==> config.mk <==
export PLATFORM = ihp-sg13g2
export DESIGN_NAME = countdown_sequencer_flat
export DESIGN_NICKNAME = d
export VERILOG_FILES = /design/src/rtl/countdown_sequencer_if.sv /design/src/rtl/countdown_sequencer.sv /design/src/flat_wrapper.sv
export SDC_FILE = /design/constraint.sdc
export NUM_CORES = 1
export LEC_CHECK = 0
export BUFFER_PORTS_ARGS = -buffer_cell sg13g2_buf_2
export CORE_MARGIN = 22
export CORE_UTILIZATION = 61
export DETAILED_ROUTE_END_ITERATION = 7
export PLACE_DENSITY = 0.89
export SETUP_SLACK_MARGIN = 0.02
export SLEW_MARGIN = 10
export SYNTH_ARGS = -nofsm -noshare
export SYNTH_HDL_FRONTEND = slang
export SYNTH_SLANG_ARGS = --single-unit
==> constraint.sdc <==
create_clock -name clock -period 2.87 [get_ports clock]
set_clock_uncertainty 0.1 [all_clocks]
set_input_delay 0.4305 -clock clock [delete_from_list [all_inputs] [get_ports clock]]
set_output_delay 0.4305 -clock clock [all_outputs]
set_load 0.03 [all_outputs]
==> src/rtl/countdown_sequencer_if.sv <==
// Control/status bundle between the front-panel controls, the countdown sequencer and the display/alarm logic.
interface countdown_sequencer_if #(
  parameter int WIDTH = 9
);
  logic             start;
  logic             pause;
  logic             clear;
  logic [WIDTH-1:0] load_value;
  logic [WIDTH-1:0] count;
  logic [1:0]       state;
  logic             tick;
  logic             done;
  logic             alarm;

  modport master (
    output start, pause, clear, load_value,
    input  count, state, tick, done, alarm
  );

  modport slave (
    input  start, pause, clear, load_value,
    output count, state, tick, done, alarm
  );
endinterface

==> src/rtl/countdown_sequencer.sv <==
// Countdown timer control FSM with tick prescaler, done pulse and timed alarm.
// Optional COUNTDOWN_AUTO_RELOAD_EN: reload the last started value on expiry instead of alarming.
module countdown_sequencer #(
  parameter int WIDTH       = 9,
  parameter int TICK_DIV    = 50000000,
  parameter int ALARM_TICKS = 8
) (
  input logic                    clock,
  input logic                    reset,
  countdown_sequencer_if.slave   bus
);
  localparam int PW = (TICK_DIV > 2) ? $clog2(TICK_DIV) : 1;
  localparam int AW = $clog2(ALARM_TICKS + 1);
  localparam logic [PW-1:0] PRESC_MAX  = PW'(TICK_DIV - 1);
  localparam logic [AW-1:0] ALARM_LAST = AW'(ALARM_TICKS - 1);

  typedef enum logic [1:0] {
    S_IDLE    = 2'd0,
    S_RUN     = 2'd1,
    S_PAUSED  = 2'd2,
    S_EXPIRED = 2'd3
  } state_t;

  state_t           r_state, w_state_next;
  logic [WIDTH-1:0] r_count, w_count_next;
  logic [PW-1:0]    r_presc, w_presc_next;
  logic [AW-1:0]    r_alarm_cnt, w_alarm_cnt_next;
  logic             r_done, w_done_next;
  logic             w_tick;
  logic             w_load_ok;
`ifdef COUNTDOWN_AUTO_RELOAD_EN
  logic [WIDTH-1:0] r_reload, w_reload_next;
`endif

  assign w_tick    = (r_presc == PRESC_MAX) && (r_state == S_RUN || r_state == S_EXPIRED);
  assign w_load_ok = bus.start && (bus.load_value != '0);

  always_ff @(posedge clock) begin
    if (reset) begin
      r_state     <= S_IDLE;
      r_count     <= '0;
      r_presc     <= '0;
      r_alarm_cnt <= '0;
      r_done      <= 1'b0;
`ifdef COUNTDOWN_AUTO_RELOAD_EN
      r_reload    <= '0;
`endif
    end else begin
      r_state     <= w_state_next;
      r_count     <= w_count_next;
      r_presc     <= w_presc_next;
      r_alarm_cnt <= w_alarm_cnt_next;
      r_done      <= w_done_next;
`ifdef COUNTDOWN_AUTO_RELOAD_EN
      r_reload    <= w_reload_next;
`endif
    end
  end

  always_comb begin
    w_state_next     = r_state;
    w_count_next     = r_count;
    w_presc_next     = r_presc;
    w_alarm_cnt_next = r_alarm_cnt;
    w_done_next      = 1'b0;
`ifdef COUNTDOWN_AUTO_RELOAD_EN
    w_reload_next    = bus.clear ? '0 : r_reload;
`endif

    if (r_state == S_RUN || r_state == S_EXPIRED) begin
      w_presc_next = w_tick ? '0 : r_presc + PW'(1);
    end

    case (r_state)
      S_IDLE: begin
        w_count_next = '0;
        w_presc_next = '0;
        if (!bus.clear && w_load_ok) begin
          w_count_next = bus.load_value;
          w_state_next = S_RUN;
`ifdef COUNTDOWN_AUTO_RELOAD_EN
          w_reload_next = bus.load_value;
`endif
        end
      end

      S_RUN: begin
        if (bus.clear) begin
          w_count_next = '0;
          w_state_next = S_IDLE;
        end else if (w_tick && r_count == WIDTH'(1)) begin
          w_done_next = 1'b1;
`ifdef COUNTDOWN_AUTO_RELOAD_EN
          w_count_next = r_reload;
          if (bus.pause) w_state_next = S_PAUSED;
`else
          // Expiry wins over a coincident pause so the timer never parks at zero.
          w_count_next = '0;
          w_state_next = S_EXPIRED;
`endif
        end else begin
          if (w_tick && r_count != '0) w_count_next = r_count - WIDTH'(1);
          if (bus.pause) w_state_next = S_PAUSED;
        end
      end

      S_PAUSED: begin
        if (bus.clear) begin
          w_count_next = '0;
          w_state_next = S_IDLE;
        end else if (bus.start && !bus.pause) begin
          w_state_next = S_RUN;
        end
      end

      S_EXPIRED: begin
        w_count_next = '0;
        if (bus.clear) begin
          w_alarm_cnt_next = '0;
          w_state_next     = S_IDLE;
        end else if (w_load_ok) begin
          w_count_next     = bus.load_value;
          w_presc_next     = '0;
          w_alarm_cnt_next = '0;
          w_state_next     = S_RUN;
        end else if (w_tick) begin
          if (r_alarm_cnt == ALARM_LAST) begin
            w_alarm_cnt_next = '0;
            w_state_next     = S_IDLE;
          end else begin
            w_alarm_cnt_next = r_alarm_cnt + AW'(1);
          end
        end
      end

      default: w_state_next = S_IDLE;
    endcase

    if (w_state_next == S_IDLE) w_presc_next = '0;
  end

  assign bus.count = r_count;
  assign bus.state = r_state;
  assign bus.tick  = w_tick;
  assign bus.done  = r_done;
  assign bus.alarm = (r_state == S_EXPIRED);
endmodule

==> src/flat_wrapper.sv <==
// flat-port wrapper written by rule: the top's interface ports become plain ports
module countdown_sequencer_flat 
#(
  parameter int WIDTH       = 9,
  parameter int TICK_DIV    = 50000000,
  parameter int ALARM_TICKS = 8
)
  (clock, reset, bus_start, bus_pause, bus_clear, bus_load_value, bus_count, bus_state, bus_tick, bus_done, bus_alarm);
  countdown_sequencer_if #(.WIDTH(WIDTH)) bus_i ();
  input logic clock;
  input logic reset;
  input wire logic [$bits(bus_i.start)-1:0] bus_start;
  input wire logic [$bits(bus_i.pause)-1:0] bus_pause;
  input wire logic [$bits(bus_i.clear)-1:0] bus_clear;
  input wire logic [$bits(bus_i.load_value)-1:0] bus_load_value;
  output wire logic [$bits(bus_i.count)-1:0] bus_count;
  output wire logic [$bits(bus_i.state)-1:0] bus_state;
  output wire logic [$bits(bus_i.tick)-1:0] bus_tick;
  output wire logic [$bits(bus_i.done)-1:0] bus_done;
  output wire logic [$bits(bus_i.alarm)-1:0] bus_alarm;
  assign bus_i.start = bus_start;
  assign bus_i.pause = bus_pause;
  assign bus_i.clear = bus_clear;
  assign bus_i.load_value = bus_load_value;
  assign bus_count = bus_i.count;
  assign bus_state = bus_i.state;
  assign bus_tick = bus_i.tick;
  assign bus_done = bus_i.done;
  assign bus_alarm = bus_i.alarm;
  countdown_sequencer #(.WIDTH(WIDTH), .TICK_DIV(TICK_DIV), .ALARM_TICKS(ALARM_TICKS)) u_core (.clock(clock), .reset(reset), .bus(bus_i));
endmodule
# Word level (Yosys, flattened, before mapping)

Index checks and enable logic that the tools add are counted.
Widths: inputs -> output; s select.

Bits in registers: 42
Input port bits: 14
Output and inout port bits: 14
Logic and storage cells: 64

$add $sub $neg: 3
Equality and inequality tests: 8
Multiplexer cells: 29
Bitwise gates (word level): 1
Reduce and logical (&&, ||, !) cells: 18

Operators by type and width:

| cell                  | count |
|---|---|
| $mux 26               | 4 |
| $mux 9                | 7 |
| $pmux 26 s2           | 1 |
| $pmux 9 s4            | 1 |
| $add 26x1->26 const B | 1 |
| $eq 26x26->1 const B  | 1 |
| $mux 2                | 10 |
| $reduce_bool 9->1     | 2 |
| $mux 4                | 4 |
| $eq 9x1->1 const B    | 1 |
| $sub 9x1->9 const B   | 1 |
| $pmux 2 s4            | 1 |
| $logic_and 1x1->1     | 6 |
| $add 4x1->4 const B   | 1 |
| $eq 2x2->1 const B    | 2 |
| $eq 4x3->1 const B    | 1 |
| $logic_not 2->1       | 2 |
| $ne 4x4->1 const B    | 1 |
| $reduce_and 2->1      | 2 |
| $reduce_bool 3->1     | 1 |
| $reduce_or 3->1       | 1 |
| $eq 2x1->1 const B    | 1 |
| $logic_not 1->1       | 2 |
| $ne 2x2->1 const B    | 1 |
| other kinds (4)       | 4 |

# Logic depth before layout (Yosys ltp)

Gate-level depths: netlist of the first run.

Depth after elaboration: 9
Mapped depth: 9
Gate-level depth less buffers: 6

# Least setup slack after synthesis of the first run

Ideal clock, no wire load.

Kind: register to output
From: register u_core.r_state[0] (netlist: u_core.bus.state[0])
To: output bus_tick
Arrival: 1.090 ns
Data required time: 2.339 ns
Slack: 1.250 ns
Cell stages (with the launch flop): 6
Cell sequence: dfrbpq_1 -> buf_8 -> nand4_1 -> nor2_1 -> nand4_1 -> inv_1

Longest elaborated chain between the ends: 3

Ends and longest elaborated chain:

| element                                  | RTL line                  | text |
|---|---|---|
| start: declaration                       | countdown_sequencer.sv:24 | `state_t r_state, w_state_next;` |
| start signal: assignment                 | countdown_sequencer.sv:49 | `r_state <= w_state_next;` |
| $eq 2x1->1 or $eq 2x2->1 (tied branches) | countdown_sequencer.sv:35 | `assign w_tick = (r_presc == PRESC_MAX) && (r_state == S_RUN \|\| r_state == S_EXPIRED);` |
| $logic_or 1x1->1 (*)                     | countdown_sequencer.sv:35 |  |
| $logic_and 1x1->1 (*)                    | countdown_sequencer.sv:35 |  |
| end: declaration                         | flat_wrapper.sv:18        | `output wire logic [$bits(bus_i.tick)-1:0] bus_tick;` |

Mark *: on every way between the ends. The rest lies on a longest branch, timed or not.

# Worst setup path after layout of the first run

Same ends and word-level chain as after synthesis.

==> results of run 1 <==
## kinds of logic (layout without fill, tap and decap cells)
group                  Yosys count  after routing  synth area share
AND/OR/NAND/NOR                155            155            0.3201
AO/OA/AOI/OAI                   47             47           0.09897
flip-flops                      42             42            0.4566
XOR/XNOR                        26             26           0.08374
buffers and inverters           22             61           0.03905
other                            1             42          0.001610
## worst reg2reg max path, delay by kind of cell, from the launching register on
kind / cells / stage delay (ps)
simple gates: 4 / 810
buf+inv: 1 / 210
flops: 1 / 250
compound gates: 2 / 340
## cells in the mapped netlist (all sizes together)
master and count:
nor2b 7, nand4 12, nor2 37, and3 5
nand3 14, nor4 8, inv 12, and4 6
xor2 16, a22oi 9, nor3 21, tiehi 1
nand3b 1, or2 4, o21ai 21, xnor2 10
and2 11, nand2b 6, a21oi 16, dfrbpq 42
nand2 23, buf 10, a21o 1
## layer usage
layer   routed length [um]  global-route usage  up-vias
Metal1                   -                   -     1172
Metal3                3236             0.09164       58
Metal2                4141              0.1655      947
Metal5                   0                   0        -
Metal4                 263                   0        0
## worst paths after layout
check	startpoint	end	depth (start not counted)
worst max-delay path	u_core.bus.state[0]	bus_tick	5
worst min-delay path	u_core.r_alarm_cnt[3]	u_core.r_alarm_cnt[3]	2
worst max register to register	u_core.r_presc[0]	u_core.r_presc[10]	7
worst min register to register	u_core.r_alarm_cnt[3]	u_core.r_alarm_cnt[3]	2
## state kept, by name, summed over array words and instances, names as in the netlist
register	cells
u_core.bus.count	9
u_core.bus.done	1
u_core.bus.state	2
u_core.r_alarm_cnt	4
u_core.r_presc	26
## cell usage in the layout, fill, tap and decap left out, drive strengths merged, types with 7 or more instances in the layout
cell | Yosys | layout
buf | 10 | 43
dfrbpq | 42 | 42
tiehi | 1 | 42
nor2 | 37 | 37
nand2 | 23 | 23
o21ai | 21 | 21
nor3 | 21 | 21
inv | 12 | 18
xor2 | 16 | 16
a21oi | 16 | 16
nand3 | 14 | 14
nand4 | 12 | 12
and2 | 11 | 11
xnor2 | 10 | 10
a22oi | 9 | 9
nor4 | 8 | 8
nor2b | 7 | 7
## final cells by class
| class | count | area, um^2 |
|---|---|---|
| inverters | 12 | 65.32 |
| repair buffers | 34 | 295.7 |
| fillers | 353 | 1952 |
| tie cells | 42 | 304.8 |
| multi-input cells | 228 | 2266 |
| clock inverters | 6 | 32.66 |
| flip-flops and latches | 42 | 2058 |
| clock buffers | 9 | 130.6 |
## report_power, final
group | switching (uW) | internal, uW
Combinational | 44.0 | 22.8
Clock | 135 | 121
Sequential | 5.22 | 797
## per-stage QoR
stage | instance area (um^2) | utilization | cells | setup slack [ps]
2_1_floorplan | 4805 | - | 334 | 1250
3_3_place_gp | 4990 | 0.7022 | 358 | 1023
3_5_place_dp | 4990 | 0.7022 | 358 | 963.3
4_1_cts | 5153 | 0.7252 | 373 | 866.9
5_1_grt | 5153 | 0.7252 | 373 | 682.6
6_report | 5153 | 0.7252 | 373 | 879.5
==> run_results.csv, run 1 <==
group,metric,value,unit
yosys,synth-seq-cells,42,
hold_path,timing.hold.worst.class,"reg -> reg",
yosys,synth_top_cells_by_area,"dfrbpq_1 46%, nor2_1 5.8%, xor2_1 5.2%",
yosys,synthesis.instances,293,
yosys,synth_area_per_cell,15.38,um^2
layout,nets,383,
pwr,power.total,1126,uW
floorplanning,starting_utilization_of_the_core_area,0.6343,
route,post-route-drc-count,0,
layout,layout-drive-gt1-share,0.1126,
sta,grt_setup_unrepaired,"no",
floorplanning,io-pin-count,28,
cts,worst_setup_hold_path_clk_slew,50,ps
critical_path,critPathKind,"reg -> out",
global_routing,antenna_found_initial,0,
place,placed_wire_length_estimate,5995,um
flow_run,max_cap_violations,0,
cts,cts_repair_resize_count,0,
floorplanning,floorplan.die.width,130.0,um
critical_path,timing.critical_path.buf_inv,2,
floorplanning,nWellTaps,0,
global_routing,maximum_number_of_pins_on_one_net_before_global_route_repair,9,
sta,fin_crit,1991,ps
critical_path,worst_path_max_delay_cell,"nand4_1",
status,run_status,"finished clean",
place,io_buffers,27,
cts,tritoncts_clock_tree,"built",
yosys,cell_type_with_the_largest_total_area_after_synthesis,"dfrbpq_1",
route,drt-vias-per-instance,5.836,
cts,cts_num_sinks,42,
route,wl,7641,um
pwr,power.density,218.5,nW/um^2
sta,finalHoldViolCount,0,
sta,hold-worst-slack,183.2,ps
cts,ctsHoldBuffers,0,
pwr,irDropWorstVdd,2.367,mV
yosys,synthesis.area,4507,um^2
route,dr.first_iter.drc_count,99,
yosys,netlist.area_leader.share,0.4566,
sta,tns,0,ps
critical_path,worstPathCellList,"nand4_1 > nor2_1 > nand4_1 > inv_1 > buf_2",
floorplanning,core_area,7105,um^2
sta,finalMaxSlewViolations,0,
cts,cts_max_level,3,
critical_path,worst_path_arrival,1460,ps
critical_path,crit_fanout,7,
global_routing,globalRoute.totalOverflow,0,
pwr,power_leakage,0.1398,uW
sta,normalized_max_slew_margin,0.8244,
critical_path,start_kind,"flip-flop",
layout,antenna_cells,0,
critical_path,critical_path_required,2340,ps
sta,fanout_violations,0,
cts,post_cts.repair.setup_buffers,0,
cts,worstSkewPairLatency,230,ps
floorplanning,die_height,130.0,um
global_routing,grt_pass1_wl,12230,um
critical_path,crit_path_capture_type,"output pin",
cts,root_buffer,"buf_4",
route,routed_wire_length_per_instance,20.49,um
place,place_congestion,0.5257,
floorplanning,die_area,16890,um^2
critical_path,path_delay_family,"simple AND/OR/NAND/NOR gates",
critical_path,worst_path_largest_cell_delay,270,ps
sta,worst_slew_pin_slew,440.2,ps
critical_path,timing.reg2reg.setup_slack,1050,ps
route,total_number_of_vias,2177,
cts,cts_made_buffers,9,
route,drt-pass1-iter-count,4,
yosys,ys_seq_area_frac,0.4566,
cts,clk_path_buf_depth,2,
critical_path,timing.critical_path.mode_cell,"nand4_1",
floorplanning,rows,22,
sta,setup_violations,0,
yosys,synth.distinct_cells,28,
yosys,yosysWarnings,1,
route,ant_nets,0,
sta,final.period_utilization,0.6936,
sta,achievable-frequency,502.4,MHz
global_routing,vias_in_the_first_global_route,2134,
global_routing,track_usage,0.06194,
layout,layout-area-overhead-vs-synth,14.33,%
No activity file was read; power rests on OpenSTA's default activity.
==> run 2: changes to the inputs <==
--- a/config.mk
+++ b/config.mk
@@ -5,11 +5,12 @@
 export SDC_FILE = /design/constraint.sdc
 export NUM_CORES = 1
 export LEC_CHECK = 0
+export ABC_AREA = 1
 export BUFFER_PORTS_ARGS = -buffer_cell sg13g2_buf_2
 export CORE_MARGIN = 22
-export CORE_UTILIZATION = 61
+export CORE_UTILIZATION = 53
 export DETAILED_ROUTE_END_ITERATION = 7
-export PLACE_DENSITY = 0.89
+export PLACE_DENSITY = 0.83
 export SETUP_SLACK_MARGIN = 0.02
 export SLEW_MARGIN = 10
 export SYNTH_ARGS = -nofsm -noshare
==> constraint.sdc (replaced) <==
create_clock -name clock -period 1.8 [get_ports clock]
set_clock_uncertainty 0.1 [all_clocks]
set_input_delay 0.27 -clock clock [delete_from_list [all_inputs] [get_ports clock]]
set_output_delay 0.27 -clock clock [all_outputs]
set_load 0.03 [all_outputs]
==> run 2 against run 1 <==
Final cell count grew 13%. Clock-buffer cell count is the same. Area after synthesis shrank 0.72%. Largest power group unchanged. Critical path depth grew 9. Non-clock buffer count grew 13. First-iteration DRC count shrank 3.0%. Wire length grew 0.25%. Critical path type is now reg -> reg. Global-route usage is essentially flat. Highest routed layer unchanged.
==> run_results.csv, run 2 <==
group,metric,value,unit
route,ant_nets,0,
global_routing,maximum_number_of_pins_on_one_net_before_global_route_repair,9,
yosys,synth_top_cells_by_area,"dfrbpq_1 46%, nor2_1 9.9%, nand2_1 7.6%",
cts,cts_max_level,3,
layout,number_of_flip_flops_under_the_largest_register_name,26,
route,drt-vias-per-instance,5.324,
critical_path,critPathKind,"reg -> reg",
critical_path,startpoint,"u_core.r_presc[11]",
critical_path,critical_path_required,1810,ps
route,total_number_of_vias,2252,
global_routing,track_usage,0.06207,
critical_path,worst_path_arrival,1670,ps
yosys,synthTopCellsByCount,"61 x nor2_1, 47 x nand2_1, 42 x dfrbpq_1",
critical_path,worst_path_max_delay_cell,"dfrbpq_2",
pwr,irDropWorstVdd,3.229,mV
floorplanning,nWellTaps,0,
status,run_status,"finished clean",
critical_path,worstPathCellList,"inv_1 > nand2_1 > nor2_1 > nand3_1 > nor2_1 > nand3_1 > nand2_1 > nand2_1 > nand2_1 > nand2_2 > nand3_1 > nand3_1 > buf_2 > nor2_1",
floorplanning,die_height,135.9,um
route,drt-pass1-iter-count,4,
route,routed_wire_length_per_instance,18.11,um
layout,antenna_cells,0,
cts,cts_num_sinks,42,
yosys,cell_type_with_the_largest_total_area_after_synthesis,"dfrbpq_1",
sta,normalized_max_slew_margin,0.8780,
route,dr.first_iter.drc_count,96,
layout,layout-area-overhead-vs-synth,19.14,%
sta,worst_slew_pin_slew,305.8,ps
yosys,synth_area_per_cell,13.77,um^2
cts,worstSkewPairLatency,230,ps
critical_path,critPathCapture,"u_core.r_presc[21]",
layout,nets,433,
yosys,yosysWarnings,1,
cts,clk_path_buf_depth,2,
sta,tns,0,ps
critical_path,worst_path_largest_cell_delay,200,ps
route,wl,7660,um
layout,multiInputGateArea,2192,um^2
pwr,power.density,345.7,nW/um^2
place,place_congestion,0.4912,
place,placed_wire_length_estimate,6137,um
floorplanning,io-pin-count,28,
critical_path,timing.reg2reg.setup_slack,140,ps
cts,tritoncts_clock_tree,"built",
floorplanning,floorplan.die.width,135.9,um
layout,final.fill_count,434,
floorplanning,die_area,18460,um^2
critical_path,regToRegStartpoint,"u_core.r_presc[11]",
pwr,power_leakage,0.2079,uW
critical_path,crit_fanout,5,
floorplanning,core_area,8317,um^2
cts,worst_setup_hold_path_clk_slew,50,ps
route,post-route-drc-count,0,
layout,largest_register,"u_core.r_presc",
sta,fanout_violations,0,
sta,achievable-frequency,603.2,MHz
critical_path,reg2regPathDepth,14,
critical_path,rr_endpoint,"u_core.r_presc[21]",
layout,finalInstanceArea,5331,um^2
sta,finalMaxSlewViolations,0,
sta,setup_violations,0,
global_routing,globalRoute.totalOverflow,0,
place,io_buffers,27,
yosys,synth.distinct_cells,26,
critical_path,crit_path_capture_type,"flip-flop",
global_routing,vias_in_the_first_global_route,2256,
floorplanning,starting_utilization_of_the_core_area,0.5380,
layout,layout.cells.most_common_list,"61 x nor2_1, 45 x nand2_1, 42 x tiehi",
layout,final-seq-area,2072,um^2
sta,grt_setup_unrepaired,"no",
hold_path,timing.hold.worst.class,"in -> reg",
yosys,synth-seq-cells,42,
cts,ctsHoldBuffers,0,
yosys,synth_top_flop_cell,"dfrbpq_1",
flow_run,max_cap_violations,0,
cts,cts_made_buffers,9,
global_routing,antenna_found_initial,0,
yosys,ys_seq_area_frac,0.4599,
critical_path,start_kind,"flip-flop",
global_routing,grt_pass1_wl,12660,um
layout,mostFrequentLayoutCell,"nor2_1",
sta,finalHoldViolCount,0,
cts,root_buffer,"buf_4",
yosys,synth_most_common_cell,"nor2_1",
layout,finish.utilization,0.6409,
sta,final.period_utilization,0.9209,
yosys,synthesis.instances,325,
yosys,synthesis.area,4474,um^2
sta,fin_crit,1658,ps
place,placement.cell_area,5091,um^2
yosys,netlist.area_leader.share,0.4599,
floorplanning,rows,24,
layout,layout-drive-gt1-share,0.1560,
==> run 2: cell types whose count changed in the layout (fill, tap and decap cells not counted), moves of 9 or more <==
cell | previous run | this run
nor2_1 | 36 | 61
nand2_1 | 23 | 45
nor3_1 | 20 | 11
xor2_1 | 16 | 3
inv_1 | 18 | 39
and2_1 | 11 | 2
==> run 2: cell type report <==
cell class | instances | area share
Clock inverter | 6 | 0.006127
Clock buffer | 9 | 0.02451
Inverter | 35 | 0.03642
Timing Repair Buffer | 47 | 0.07590
Sequential cell | 42 | 0.3887
Tie cell | 42 | 0.05718
Multi-Input combinational cell | 242 | 0.4112
==> run 2: cell families after synthesis <==
kind of cell | after synthesis | share of synthesized area
AO/OA/AOI/OAI | 40 | 0.08590
other | 1 | 0.001622
XOR/XNOR | 16 | 0.05191
buffers and inverters | 40 | 0.05272
AND/OR/NAND/NOR | 186 | 0.3480
flip-flops | 42 | 0.4599
==> run 2: stage by stage <==
| step | power [uW] | worst slack (ps) | hold WS (ps) | cells |
|---|---|---|---|---|
| after floorplan | 1404 | 274.0 | 153.2 | 366 |
| after CTS | 1857 | 60.81 | 95.30 | 418 |
| final | 1843 | 142.3 | 104.9 | 423 |
| after detailed placement | 1449 | 5.441 | 165.4 | 403 |
| after global placement | 1447 | 91.14 | 167.7 | 403 |
| after global routing | 1908 | 12.13 | 93.07 | 423 |
==> run 2: timing repair <==
action | CTS | global route
endpoints found under the setup margin | 5 | 22
setup buffers | 0 | 5
pin swaps | 0 | 5
resized for setup | 1 | 15
==> run 2: worst min-delay path by stage <==
stage / start / slack [ps] / end / cells past startpoint
6_report: reset / 100 / u_core.bus.count[8] / 2
5_1_grt: reset / 90 / u_core.bus.count[8] / 2
4_1_cts: reset / 100 / u_core.bus.count[8] / 2
3_5_place_dp: u_core.r_alarm_cnt[3] / 170 / u_core.r_alarm_cnt[3] / 2
3_3_place_gp: u_core.r_alarm_cnt[3] / 170 / u_core.r_alarm_cnt[3] / 2
2_1_floorplan: u_core.r_alarm_cnt[3] / 150 / u_core.r_alarm_cnt[3] / 2
==> run 2: critical path: cells and delay by family, from the launching register on <==
kind                   cells  cell delay (ps)
buffers and inverters      2              200
AND/OR/NAND/NOR           12             1030
flip-flops                 1              200
==> run 2: power by group <==
part           internal, uW  switching [uW]
Clock                   193             212
Sequential             1280            12.3
Combinational          55.2            90.4
Total                  1530             314
==> run 2: per-layer routing <==
layer   global-route usage  wire length (um)
Metal5                   0                 0
Metal4                   0               275
Metal3             0.09721              3276
Metal2              0.1590              4108
==> run 3: changes to the inputs <==
--- a/config.mk
+++ b/config.mk
@@ -6,11 +6,12 @@
 export NUM_CORES = 1
 export LEC_CHECK = 0
 export ABC_AREA = 1
+export ABC_CLOCK_PERIOD_IN_PS = 1800
 export BUFFER_PORTS_ARGS = -buffer_cell sg13g2_buf_2
 export CORE_MARGIN = 22
 export CORE_UTILIZATION = 53
 export DETAILED_ROUTE_END_ITERATION = 7
-export PLACE_DENSITY = 0.83
+export PLACE_DENSITY = 0.78
 export SETUP_SLACK_MARGIN = 0.02
 export SLEW_MARGIN = 10
 export SYNTH_ARGS = -nofsm -noshare
==> run 3 against run 2 <==
Hold slack improved by 3.3 ps. Combinational power barely moved. Worst setup slack got worse by 49 ps. Final cell count rose by 0.95%. Critical path depth did not move. Wire length rose by 6.8%. Critical endpoint is now u_core.r_presc[5]. Highest routed layer unchanged.
==> run_results.csv, run 3 (synthesized netlist as in run 2, its figures left out) <==
group,metric,value,unit
global_routing,grt_pass1_wl,13540,um
sta,final.period_utilization,0.9480,
sta,achievable-frequency,586.0,MHz
critical_path,regToRegStartpoint,"u_core.r_presc[11]",
cts,cts_max_level,3,
layout,layout-drive-gt1-share,0.1569,
cts,cts_made_buffers,9,
hold_path,hold_depth,2,
route,post-route-drc-count,0,
critical_path,worst_path_max_delay_cell,"dfrbpq_2",
sta,finalMaxSlewViolations,0,
place,place_congestion,0.5112,
route,ant_nets,0,
sta,fin_crit,1706,ps
global_routing,vias_in_the_first_global_route,2350,
floorplanning,rows,24,
floorplanning,starting_utilization_of_the_core_area,0.5380,
flow_run,max_cap_violations,0,
pwr,power.density,345.4,nW/um^2
layout,layout-area-overhead-vs-synth,19.95,%
route,metal3RoutedLength,3511,um
critical_path,critical_path_required,1820,ps
floorplanning,floorplan.die.width,135.9,um
sta,grt_setup_unrepaired,"yes",
floorplanning,die_height,135.9,um
cts,clk_path_buf_depth,2,
cts,tritoncts_clock_tree,"built",
layout,antenna_cells,0,
floorplanning,nWellTaps,0,
global_routing,antenna_found_initial,0,
hold_path,hp-start,"reset",
critical_path,worst_path_arrival,1730,ps
place,io_buffers,27,
sta,setup_violations,0,
route,wl,8180,um
place,placed_cells_incl_taps,406,
cts,worst_setup_hold_path_clk_slew,50,ps
layout,mostFrequentLayoutCell,"nor2_1",
route,dr.first_iter.drc_count,127,
status,run_status,"finished clean",
floorplanning,io-pin-count,28,
sta,worst_slew_pin_slew,295.3,ps
route,drt-vias-per-instance,5.396,
layout,finish.utilization,0.6453,
layout,layout.cells.most_common_list,"59 x nor2_1, 46 x nand2_1, 42 x tiehi",
critical_path,critPathKind,"reg -> reg",
layout,fin_cells,427,
critical_path,worstPathCellList,"inv_1 > nand2_1 > nor2_1 > nand3_1 > nor3_2 > nand3_1 > nand2_1 > nand2_1 > nand2_1 > nand3_1 > nand3_1 > buf_4 > buf_2 > nor2_1",
cts,ctsHoldBuffers,0,
route,total_number_of_vias,2304,
cts,cts_num_sinks,42,
pwr,power_leakage,0.1958,uW
layout,largest_register,"u_core.r_presc",
sta,finalHoldViolCount,0,
critical_path,rr_endpoint,"u_core.r_presc[5]",
route,wirelength_metal2,4496,um
layout,nets,437,
hold_path,timing.hold.worst.class,"in -> reg",
route,routed_wire_length_per_instance,19.16,um
sta,fanout_violations,0,
critical_path,crit_fanout,5,
global_routing,globalRoute.totalOverflow,0,
global_routing,maximum_number_of_pins_on_one_net_before_global_route_repair,9,
place,placed_wire_length_estimate,6552,um
cts,root_buffer,"buf_4",
floorplanning,die_area,18460,um^2
critical_path,reg2regPathDepth,14,
critical_path,start_kind,"flip-flop",
global_routing,track_usage,0.06637,
layout,number_of_flip_flops_under_the_largest_register_name,26,
route,drt-pass1-iter-count,4,
hold_path,whs_endpoint,"u_core.bus.count[8]",
floorplanning,core_area,8317,um^2
route,metal4WireLength,173,um
critical_path,timing.reg2reg.setup_slack,90,ps
pwr,irDropWorstVdd,3.142,mV
sta,normalized_max_slew_margin,0.8822,
critical_path,worst_path_largest_cell_delay,210,ps
critical_path,crit_path_capture_type,"flip-flop",
cts,worstSkewPairLatency,230,ps
## run 3: cell count changes in the layout (fill, tap and decap cells not counted), moves of 2 or more
cell      change
buf_2         +2
dfrbpq_1      +3
buf_1         +2
nor2_1        -2
nor2_2        +2
dfrbpq_2      -3
## run 3: worst max-delay path: cells and delay by family (launching register included)
kind / cells / cell delay [ps]
flops: 1 / 210
buf+inv: 3 / 250
simple gates: 11 / 1030
## run 3: final cells by class
cell class	instances	area, um^2
clock inverters	6	32.66
repair buffers	51	437.3
fillers	482	2950
flip-flops and latches	42	2067
inverters	35	196.0
tie cells	42	304.8
multi-input cells	242	2199
clock buffers	9	130.6
## run 3: repair_timing
action,in CTS,in global routing
setup buffers,0,6
endpoints found under the setup margin,0,29
gates resized for setup,0,19
## run 3: power by group
| part | switching [uW] | internal, uW |
|---|---|---|
| Sequential | 12.9 | 1280 |
| Combinational | 90.6 | 55.8 |
| Clock | 222 | 194 |
## run 3: worst max path at each step
stage                         from                  end  slack, ps  cells past startpoint
6_report        u_core.r_presc[11]    u_core.r_presc[5]         90                     14
5_1_grt         u_core.r_presc[11]    u_core.r_presc[5]        -30                     14
4_1_cts         u_core.r_presc[13]    u_core.r_presc[2]         30                     12
3_5_place_dp    u_core.r_presc[13]    u_core.r_presc[5]         40                     12
3_3_place_gp    u_core.r_presc[13]    u_core.r_presc[5]        110                     12
2_1_floorplan  u_core.bus.state[0]  u_core.bus.count[6]        270                      9
## run 3: metrics by stage
| stage | hold slack [ps] | TNS (ps) | total power, uW | setup slack, ps | area [um^2] |
|---|---|---|---|---|---|
| final | 108.2 | 0 | 1854 | 93.62 | 5367 |
| after global routing | 83.14 | -169.1 | 1916 | -25.83 | 5367 |
| after CTS | 95.72 | 0 | 1856 | 33.08 | 5265 |
| after detailed placement | 193.6 | 0 | 1449 | 41.42 | 5102 |
| after global placement | 166.9 | 0 | 1447 | 112.2 | 5102 |
| after floorplan | 153.2 | 0 | 1404 | 274.0 | 4772 |
## run 3: layer usage
metal / vias up / global-route usage / part of all wire
Metal5: - / 0 / 0
Metal4: 0 / 0 / 0.021
Metal3: 40 / 0.1035 / 0.43
Metal2: 1014 / 0.1706 / 0.55
Metal1: 1250 / - / -
